File: src/rtl/mem_arbiter.sv
// Single-port memory arbiter sharing one req/ack bus between instruction fetch and data access.
// Data accesses win over fetches; results are held until the pipeline advances.
`timescale 1ns/1ps

module mem_arbiter (
    input  logic        clk,
    input  logic        rst,
    input  logic        flush,
    input  logic        adv,
    input  logic [31:0] i_addr,
    output logic [31:0] i_rdata,
    output logic        i_stall,
    input  logic        d_en,
    input  logic [3:0]  d_wen,
    input  logic [31:0] d_addr,
    input  logic [31:0] d_wdata,
    output logic [31:0] d_rdata,
    output logic        d_stall,
    output logic        bus_req,
    output logic [3:0]  bus_wen,
    output logic [31:0] bus_addr,
    output logic [31:0] bus_wdata,
    input  logic [31:0] bus_rdata,
    input  logic        bus_ack
);

    typedef enum logic [1:0] {
        IDLE  = 2'd0,
        IBUSY = 2'd1,
        DBUSY = 2'd2
    } state_t;

    state_t state;
    logic   drop;
    logic   i_done;
    logic   d_done;

    assign i_stall = ~i_done;
    assign d_stall = d_en & ~d_done;

    // Clears of the hold flags come first; a set can only happen on an ack,
    // when the flag is known to be 0, so the two never collide.
    always_ff @(posedge clk) begin
        if (rst) begin
            state     <= IDLE;
            drop      <= 1'b0;
            i_done    <= 1'b0;
            d_done    <= 1'b0;
            i_rdata   <= '0;
            d_rdata   <= '0;
            bus_req   <= 1'b0;
            bus_wen   <= '0;
            bus_addr  <= '0;
            bus_wdata <= '0;
        end else begin
            if (adv || flush) begin
                i_done <= 1'b0;
            end
            if (adv) begin
                d_done <= 1'b0;
            end

            case (state)
                IDLE: begin
                    if (d_en && !d_done) begin
                        state     <= DBUSY;
                        bus_req   <= 1'b1;
                        bus_wen   <= d_wen;
                        bus_addr  <= d_addr;
                        bus_wdata <= d_wdata;
                    end else if (!i_done && !flush) begin
                        state     <= IBUSY;
                        bus_req   <= 1'b1;
                        bus_wen   <= 4'b0000;
                        bus_addr  <= i_addr;
                        bus_wdata <= '0;
                    end
                end

                // A flushed fetch still runs to its ack; only its result is thrown away.
                IBUSY: begin
                    if (bus_ack) begin
                        state   <= IDLE;
                        bus_req <= 1'b0;
                        drop    <= 1'b0;
                        if (!drop && !flush) begin
                            i_rdata <= bus_rdata;
                            i_done  <= 1'b1;
                        end
                    end else if (flush) begin
                        drop <= 1'b1;
                    end
                end

                DBUSY: begin
                    if (bus_ack) begin
                        state   <= IDLE;
                        bus_req <= 1'b0;
                        d_rdata <= bus_rdata;
                        d_done  <= 1'b1;
                    end
                end

                default: begin
                    state   <= IDLE;
                    bus_req <= 1'b0;
                end
            endcase
        end
    end

endmodule

File: config.mk
export PLATFORM = ihp-sg13g2
export DESIGN_NAME = mem_arbiter
export DESIGN_NICKNAME = d
export VERILOG_FILES = /design/src/rtl/mem_arbiter.sv
export SDC_FILE = /design/constraint.sdc
export NUM_CORES = 1
export LEC_CHECK = 0
export BUFFER_PORTS_ARGS = -buffer_cell sg13g2_buf_2
export CAP_MARGIN = 15
export CORE_MARGIN = 20
export CORE_UTILIZATION = 50
export DETAILED_ROUTE_END_ITERATION = 6
export GPL_TIMING_DRIVEN = 0
export HOLD_SLACK_MARGIN = 0.08
export PLACE_DENSITY_LB_ADDON = 0.2
export SKIP_CTS_REPAIR_TIMING = 1
export SYNTH_ARGS = -nofsm -noshare
export SYNTH_HDL_FRONTEND = slang
export SYNTH_SLANG_ARGS = --single-unit
File: constraint.sdc
create_clock -name clk -period 1.15 [get_ports clk]
set_input_delay 0.0575 -clock clk [delete_from_list [all_inputs] [get_ports clk]]
set_output_delay 0.0575 -clock clk [all_outputs]
set_load 0.05 [all_outputs]
==> flow_metrics.py, run 1 <==
metrics = {
    "floorplan": {
        "die_h_um": 191.6,
        "ioPinCount": 273,
        "core-area_um2": 22290,
        "die_area_um2": 36720,
        "rows": 39,
        "initial_core_util_pct": 51.57,
        "tapCellCount": 0,
        "dieWidth_um": 191.6,
    },
    "worst_hold_path": {
        "min_to": "i_rdata[14]",
        "hold_depth": 4,
        "hp-start": "rst",
        "hold_class": "input port to flip-flop",
    },
    "drt": {
        "route.vias.total": 7408,
        "drcViolationCount": 0,
        "wl_per_cell_um": 32.52,
        "drt_wl_total_um": 42730,
        "drtIter0Drc": 693,
        "firstDrtPassIters": 4,
        "vias_per_cell": 5.638,
        "antenna_left": 0,
    },
    "logic_synthesis": {
        "ys_ff_latch": 138,
        "yosys_warnings": 1,
        "ys_types": 27,
        "yosys_most_used_dff": "dfrbpq_1",
        "ys_top_cells_by_area": "dfrbpq_1 (59%), nand2_1 (8.5%), mux2_1 (5.1%)",
        "synth_xor_area_share_pct": 0,
        "yosys-top-cells-count": "dfrbpq_1 (138), nand2_1 (135), nor2_1 (68), a21oi_1 (41), inv_1 (40)",
        "synth.area.mux_share_pct": 5.051,
        "seq_area_frac_synth_pct": 58.82,
        "synth_largest_area_cell": "dfrbpq_1",
        "synthCells": 650,
        "yosysTopAreaCellShare_pct": 58.82,
        "synth_most_common_cell": "dfrbpq_1",
        "postSynthAreaPerCell_um2": 17.68,
        "synth-simple-area-share_pct": 19.64,
        "synth_comb_area_leader": "simple AND/OR/NAND/NOR gates",
        "synth_compound_area_share_pct": 10.06,
        "syn_area_um2": 11490,
    },
    "cts": {
        "clockBufferDepth": 3,
        "cts_sinks": 138,
        "cts_root_buf": "buf_8",
        "htree_levels": 5,
        "clk_latency_ps": 380,
        "cts_tree": "built",
        "clk_pin_slew_ps": 30,
        "cts_buffers": 49,
    },
    "grt": {
        "track_usage_pct": 10.18,
        "grt_max_degree": 17,
        "grt_overflow": 0,
        "grt_pass1_vias": 6057,
        "grt_pass1_wl_um": 41870,
        "grt_antenna_before_repair": 0,
    },
    "sta": {
        "hold_violations": 0,
        "max_freq_mhz": 804.5,
        "drv_fanout": 1,
        "holdWs_ps": 95.16,
        "fin_tns_setup_ps": -2537,
        "maxSlewHeadroom_pct": 88.41,
        "setup_viol": 76,
        "worstMarginPinSlew_ps": 290.7,
        "skew_ps": 10.95,
        "fin_crit_sh_pct": 108.1,
        "finalCriticalPeriod_ps": 1243,
        "slew_viol_final": 0,
        "setup_ws_ps": -93.06,
        "rsz0062_at_grt": "true",
    },
    "finish": {
        "fillers": 583,
        "final_util_pct": 89.85,
        "final_nets": 1444,
        "diodes": 0,
        "seqCellArea_um2": 6762,
        "drive_gt1_share_pct": 36.91,
        "multiInputGateArea_um2": 4144,
        "syn2layout_area_growth_pct": 74.24,
    },
    "critical_path": {
        "crit_fanout": 8,
        "worstPathCellList": "buf_8 -> or2_2 -> a21oi_2 -> buf_2 -> buf_4 -> nor2_1 -> nor3_1",
        "cp.arrival_ps": 1450,
        "r2r-end": "bus_addr[12]",
        "r2r_slack_ps": -90,
        "crit_required_ps": 1350,
        "max_stage_delay_ps": 200,
        "r2r_cells": 7,
        "worstSetupPathType": "flip-flop to flip-flop",
        "cp-start-kind": "flip-flop",
        "cp-startpoint": "state[0]",
        "timing.rr.start": "state[0]",
        "critPathBufInv": 3,
        "end_kind": "flip-flop",
        "cpMaxStageDelayCell": "dfrbpq_1",
        "critPathTopFamily": "simple AND/OR/NAND/NOR gates",
    },
    "power_and_ir_drop": {
        "peakVddDrop_mv": 11.65,
        "power_density_nw_per_um2": 757.1,
        "p_leak_uw": 0.3801,
        "finalPower_uw": 15160,
    },
    "outcome": {
        "violations": "max-fanout violations, negative setup slack",
        "outcome": "finished, violations left",
    },
    "placed_design": {
        "gp_congestion": 0.5961,
        "dp_hpwl_um": 22980,
        "pre_cts_slack_ps": -521.9,
        "portBuffers": 271,
    },
    "flow_run": {
        "max_cap_violations": 0,
    },
}
how the worst max path moves through the flow:
stage	to	slack, ps	depth (start not counted)
after floorplan	bus_wdata[10]	110	8
after global routing	d_rdata[30]	-130	8
after detailed placement	bus_wdata[21]	-520	11
after CTS	bus_wdata[21]	-540	11
final	bus_addr[12]	-90	7
after global placement	i_rdata[19]	-60	6
worst reg2reg max path, stage by stage, from the launching register on:
cell,delay (ps)
dfrbpq_1,200
buf_8,100
or2_2,160
a21oi_2,130
buf_2,140
buf_4,130
nor2_1,50
nor3_1,170
per-stage QoR:
step / cell area [um^2] / std cells
after global routing: 20030 / 1314
final: 20030 / 1314
after detailed placement: 15240 / 1099
after floorplan: 12490 / 787
after global placement: 14950 / 1058
after CTS: 16800 / 1158
metal layers:
layer   vias to the layer above  GRT usage (%)  wire length (um)
Metal3                      390          16.42             16090
Metal4                        0        0.09804              2609
Metal2                     3631          25.22             24030
Metal5                        -              0                 0
Metal1                     3387              -                 -
final cells by class:
type,count,area share [%]
buffer,43,2.981
clock buffer,49,7.510
clock inverter,10,0.2718
inverter,41,1.142
multi-input combinational,422,20.69
sequential,138,33.77
tie,138,5.001
timing repair buffer,473,28.64
flip-flops by register name, indices dropped and copies added (netlist names), 2 cells and up:
name and flops:
d_rdata 32, i_rdata 32, bus_addr 32, bus_wdata 32
state 2, bus_wen 4
kinds of logic (layout without fill, tap and decap cells):
logic type	count (synthesis)	after routing
flip-flops	138	138
AND/OR/NAND/NOR	281	281
AO/OA/AOI/OAI	109	109
multiplexers	32	32
other	1	138
buffers and inverters	89	616
report_power, final:
group | internal, uW | switching, uW
logic | 916 | 1230
registers | 6850 | 112
clock network | 4150 | 1900
layout by cell type, fill, tap and decap left out:
master	synthesis	routed
dfrbpq_1	138	137
mux2_1	32	32
or3_2	1	1
buf_1	24	43
a21oi_1	41	40
or2_1	1	1
buf_4	4	11
nand2b_1	3	2
nor2_1	68	66
and3_1	1	1
inv_4	0	1
nand3b_1	1	1
or2_2	1	1
buf_16	1	24
buf_8	4	58
nor3_2	1	4
o21ai_1	37	37
nor3_1	38	35
nor2_2	1	3
tiehi	1	138
buf_2	15	289
nand2_1	135	105
nand3_1	1	1
inv_1	40	50
dfrbpq_2	0	1
a21o_2	0	1
dlygate4sd3_1	0	140
nand2b_2	0	1
nand2_2	29	59
a21oi_2	30	31
No activity file was read; power rests on OpenSTA's default activity.
==> inputs of run 2 (changes only) <==
--- a/config.mk
+++ b/config.mk
@@ -5,8 +5,8 @@
 export SDC_FILE = /design/constraint.sdc
 export NUM_CORES = 1
 export LEC_CHECK = 0
-export BUFFER_PORTS_ARGS = -buffer_cell sg13g2_buf_2
-export CAP_MARGIN = 15
+export BUFFER_PORTS_ARGS = -buffer_cell sg13g2_buf_4
+export CAP_MARGIN = 25
 export CORE_MARGIN = 20
 export CORE_UTILIZATION = 50
 export DETAILED_ROUTE_END_ITERATION = 6
==> run 2 against run 1 <==
  * The run still ends with max-fanout violations, negative setup slack unresolved
  * Clock skew shrank 2.9 ps
  * Total power grew 2.6%
  * Die area is the same
  * Worst hold slack gained 55 ps
  * Global-route usage grew 1.0 points
  * Final cell count shrank 0.30%
  * First-iteration DRC count grew 34%
  * Wire length grew 15%
  * Combinational power grew 14%
  * Critical endpoint is now bus_wen[3]
  * Largest power group unchanged
==> flow_metrics.py, run 2 (synthesis gave the netlist of run 1 again) <==
metrics = {
    "outcome": {
        "outcome": "finished, violations left",
        "violations": "max-fanout violations, negative setup slack",
    },
    "grt": {
        "grt_overflow": 0,
        "grt_antenna_before_repair": 0,
        "track_usage_pct": 11.20,
        "grt_pass1_vias": 6214,
        "grt_pass1_wl_um": 45430,
        "grt_max_degree": 17,
    },
    "sta": {
        "fin_crit_sh_pct": 110.9,
        "hold_violations": 0,
        "slew_viol_final": 0,
        "max_freq_mhz": 784.3,
        "drv_fanout": 1,
        "maxSlewHeadroom_pct": 87.82,
        "skew_ps": 8.031,
        "setup_viol": 88,
        "holdWs_ps": 149.8,
        "finalCriticalPeriod_ps": 1275,
        "worstMarginPinSlew_ps": 305.3,
        "setup_ws_ps": -125.0,
        "rsz0062_at_grt": "true",
    },
    "power_and_ir_drop": {
        "peakVddDrop_mv": 6.277,
        "power_density_nw_per_um2": 725.8,
        "p_leak_uw": 0.3679,
    },
    "finish": {
        "diodes": 0,
        "drive_gt1_share_pct": 36.49,
        "fillers": 305,
        "seqCellArea_um2": 6762,
        "syn2layout_area_growth_pct": 86.55,
        "multiInputGateArea_um2": 4144,
        "fin_cells": 1310,
        "mostFrequentLayoutCells": "buf_4 (282), dlygate4sd3_1 (139), tiehi (138), dfrbpq_1 (137), nand2_1 (101)",
        "final_nets": 1440,
        "final_common_cell": "buf_4",
    },
    "drt": {
        "vias_per_cell": 6.151,
        "wl_per_cell_um": 37.65,
        "wl_metal2_um": 25380,
        "drtIter0Drc": 931,
        "route.vias.total": 8058,
        "wl_metal3_um": 17960,
        "firstDrtPassIters": 5,
        "drcViolationCount": 0,
        "antenna_left": 0,
        "drt_wl_total_um": 49320,
        "dr_wl_metal4_um": 5932,
    },
    "floorplan": {
        "dieWidth_um": 191.6,
        "core-area_um2": 22290,
        "ioPinCount": 273,
        "rows": 39,
        "tapCellCount": 0,
        "initial_core_util_pct": 51.57,
        "die_area_um2": 36720,
        "die_h_um": 191.6,
    },
    "critical_path": {
        "cpMaxStageDelayCell": "dfrbpq_2",
        "crit_fanout": 8,
        "crit_required_ps": 1380,
        "cp-startpoint": "state[1]",
        "timing.rr.start": "state[1]",
        "r2r_slack_ps": -120,
        "worstSetupPathType": "flip-flop to flip-flop",
        "cp.arrival_ps": 1500,
        "worstPathCellList": "buf_8 -> or2_2 -> nor3_2 -> buf_2 -> buf_8 -> buf_1 -> buf_1 -> nand2_1 -> o21ai_1",
        "r2r-end": "bus_wen[3]",
        "r2r_cells": 9,
        "end_kind": "flip-flop",
        "cp-start-kind": "flip-flop",
        "max_stage_delay_ps": 190,
        "crit_end": "bus_wen[3]",
    },
    "cts": {
        "cts_buffers": 49,
        "clk_latency_ps": 370,
        "cts_tree": "built",
        "cts_sinks": 138,
        "clockBufferDepth": 3,
        "cts_root_buf": "buf_8",
        "htree_levels": 5,
        "clk_pin_slew_ps": 30,
    },
    "placed_design": {
        "place_inst": 1099,
        "gp_congestion": 0.6004,
        "dp_hpwl_um": 24780,
        "pre_cts_slack_ps": -539.1,
        "portBuffers": 271,
    },
    "worst_hold_path": {
        "hold_class": "input port to flip-flop",
    },
    "flow_run": {
        "max_cap_violations": 0,
    },
}
run 2: cell types whose count changed in the layout (fill, tap and decap cells not counted), sizes merged:
cell / previous run / this run
dlygate4sd3: 140 / 139
buf: 425 / 422
run 2: worst min path at each step:
stage / start / endpoint / slack, ps / cells past startpoint
3_5_place_dp: d_wdata[16] / bus_wdata[16] / 220 / 3
5_1_grt: rst / bus_wdata[2] / 140 / 4
2_1_floorplan: d_wdata[0] / bus_wdata[0] / 150 / 2
4_1_cts: d_wdata[12] / bus_wdata[12] / -170 / 3
6_report: rst / bus_wdata[2] / 150 / 4
3_3_place_gp: d_wdata[21] / bus_wdata[21] / 220 / 3
run 2: metrics by stage:
step                power, uW  setup TNS (ps)  util, %  area, um^2
CTS                     14650          -38730    82.00       18280
global placement         8687           -1580    73.68       16420
finish                  15560           -3258    96.20       21440
detailed placement       8769          -36480    75.01       16720
floorplan                7943               0        -       12490
global route            15870           -8815    96.20       21440
run 2: layout make-up:
class	instances	area share [%]
Multi-Input combinational cell	422	19.33
Inverter	41	1.066
Buffer	41	2.784
Tie cell	138	4.671
Clock inverter	10	0.2538
Clock buffer	49	7.015
Sequential cell	138	31.54
Timing Repair Buffer	471	33.35
run 2: layer usage:
| layer | part of all wire (%) | track usage (%) |
|---|---|---|
| Metal2 | 51 | 29.12 |
| Metal4 | 12 | 0.02451 |
| Metal3 | 36 | 17.07 |
| Metal5 | 0.11 | 0 |
run 2: worst max-delay path: cells and delay by family, from the launching register on:
family / cells / cell delay (ps)
DFF: 1 / 190
buffers and inverters: 5 / 500
and+or+nand+nor: 3 / 380
AOI/OAI and AO/OA: 1 / 60
run 2: power breakdown:
part / internal [uW] / total (uW) / switching (uW)
sequential: 6850 / 6990 / 136
combinational: 1130 / 2440 / 1320
clock: 4150 / 6130 / 1980
total: 12100 / 15600 / 3430
==> inputs of run 3 (changes only) <==
--- a/config.mk
+++ b/config.mk
@@ -7,8 +7,10 @@
 export LEC_CHECK = 0
 export BUFFER_PORTS_ARGS = -buffer_cell sg13g2_buf_4
 export CAP_MARGIN = 25
+export CELL_PAD_IN_SITES_DETAIL_PLACEMENT = 1
+export CELL_PAD_IN_SITES_GLOBAL_PLACEMENT = 2
 export CORE_MARGIN = 20
-export CORE_UTILIZATION = 50
+export CORE_UTILIZATION = 31
 export DETAILED_ROUTE_END_ITERATION = 6
 export GPL_TIMING_DRIVEN = 0
 export HOLD_SLACK_MARGIN = 0.08
==> run 3 against run 2 <==
  * The flow finishes with violations (max-fanout violations)
  * Fmax rose by 11%
  * Die area grew 47%
  * Sequential cell count stayed put
  * Worst hold slack got worse by 110 ps
  * Critical path depth is 1 lower
  * Critical path type unchanged
  * Highest routed layer is now Metal4
==> flow_metrics.py, run 3 (synthesis gave the netlist of run 1 again) <==
metrics = {
    "critical_path": {
        "crit_required_ps": 1370,
        "cp.arrival_ps": 1370,
        "end_kind": "flip-flop",
        "crit_fanout": 7,
        "cp-start-kind": "flip-flop",
        "worstSetupPathType": "flip-flop to flip-flop",
    },
    "floorplan": {
        "ioPinCount": 273,
        "die_area_um2": 54080,
        "dieWidth_um": 232.6,
        "initial_core_util_pct": 31.68,
        "die_h_um": 232.6,
        "rows": 50,
        "tapCellCount": 0,
        "core-area_um2": 36290,
    },
    "finish": {
        "drive_gt1_share_pct": 37.00,
        "seqCellArea_um2": 6764,
        "final_common_cell": "buf_4",
        "fillers": 2254,
        "final_nets": 1449,
        "mostFrequentLayoutCells": "buf_4 (279), dlygate4sd3_1 (143), tiehi (138), dfrbpq_1 (136), nand2_1 (111)",
        "fin_cells": 1319,
        "syn2layout_area_growth_pct": 89.39,
        "multiInputGateArea_um2": 4153,
        "design_area_um2": 21770,
        "diodes": 0,
    },
    "cts": {
        "cts_buffers": 49,
        "htree_levels": 5,
        "clk_latency_ps": 370,
        "cts_root_buf": "buf_8",
        "clk_pin_slew_ps": 20,
        "cts_sinks": 138,
        "clockBufferDepth": 3,
        "cts_tree": "built",
    },
    "placed_design": {
        "gp_congestion": 0.5728,
        "pre_cts_slack_ps": -583.9,
        "portBuffers": 271,
        "postPlaceCellArea_um2": 16720,
        "place_inst": 1099,
        "dp_hpwl_um": 26780,
    },
    "power_and_ir_drop": {
        "peakVddDrop_mv": 13.26,
        "p_leak_uw": 1.014,
        "power_density_nw_per_um2": 700.7,
    },
    "sta": {
        "maxSlewHeadroom_pct": 88.51,
        "fin_tns_setup_ps": 0,
        "skew_ps": 4.831,
        "slew_viol_final": 0,
        "rsz0062_at_grt": "true",
        "hold_violations": 0,
        "drv_fanout": 1,
        "setup_viol": 0,
        "max_freq_mhz": 869.7,
        "setup_ws_ps": 0.2022,
        "finalCriticalPeriod_ps": 1150,
        "holdWs_ps": 39.24,
        "worstMarginPinSlew_ps": 288.1,
        "fin_crit_sh_pct": 99.98,
    },
    "drt": {
        "firstDrtPassIters": 4,
        "drtIter0Drc": 214,
        "route.vias.total": 6344,
        "wl_per_cell_um": 28.29,
        "vias_per_cell": 4.810,
        "drcViolationCount": 0,
        "antenna_left": 0,
        "drt_wl_total_um": 37320,
    },
    "grt": {
        "track_usage_pct": 7.802,
        "grt_overflow": 0,
        "grt_antenna_before_repair": 0,
        "grt_pass1_wl_um": 47070,
        "grt_pass1_vias": 6255,
        "grt_max_degree": 17,
    },
    "outcome": {
        "violations": "max-fanout violations",
        "outcome": "finished, violations left",
    },
    "flow_run": {
        "max_cap_violations": 0,
    },
    "worst_hold_path": {
        "hold_class": "input port to flip-flop",
    },
}
[run 3: cell types whose count changed in the layout (fill, tap and decap cells not counted), moves of 3 or more]
cell	before	now
buf_1	48	42
buf_2	12	15
buf_4	282	279
buf_8	55	64
dlygate4sd3_1	139	143
nand2_1	101	111
nand2_2	63	53
nor3_1	36	30
nor3_2	3	9
[run 3: per-layer routing]
metal   wire length [um]  part of all wire [%]  track usage [%]  vias to the layer above
Metal1                 -                     -                -                     3411
Metal2             21280                    57            18.92                     2903
Metal3             15700                    42            12.81                       30
Metal4               336                  0.90           0.1368                        0
Metal5                 0                     0                0                        -
[run 3: critical path, cell delays in order, from the launching register on]
cell and delay [ps]:
dfrbpq_2 190, buf_8 80, nand3b_1 130, buf_1 100, nor3_2 120, buf_8 130
buf_1 90, nand2_1 60, a21oi_1 100
[run 3: worst paths after layout]
kind	from	to	slack, ps	cells past startpoint
max reg2reg	state[1]	i_rdata[0]	0.2	8
min reg2reg	d_rdata[0]	d_rdata[0]	300	2
max	state[1]	i_rdata[0]	0.2	8
min	flush	i_rdata[30]	40	5
[run 3: final cells by class]
class	instances	area share [%]
Clock inverter	10	0.2500
Timing Repair Buffer	479	33.85
Inverter	41	1.084
Tie cell	138	4.601
Multi-Input combinational cell	422	19.08
Buffer	42	3.159
Clock buffer	49	6.909
Sequential cell	138	31.07
[run 3: per-stage QoR]
| step | power [uW] | utilization (%) |
|---|---|---|
| 2_1_floorplan | 7943 | - |
| 3_3_place_gp | 8738 | 45.26 |
| 3_5_place_dp | 8798 | 46.08 |
| 4_1_cts | 14780 | 50.37 |
| 5_1_grt | 15770 | 59.99 |
| 6_report | 15250 | 59.99 |
[run 3: where the power goes]
part | switching [uW] | internal [uW] | total, uW
clock network | 1780 | 4150 | 5920
logic | 1180 | 1190 | 2370
registers | 103 | 6860 | 6960
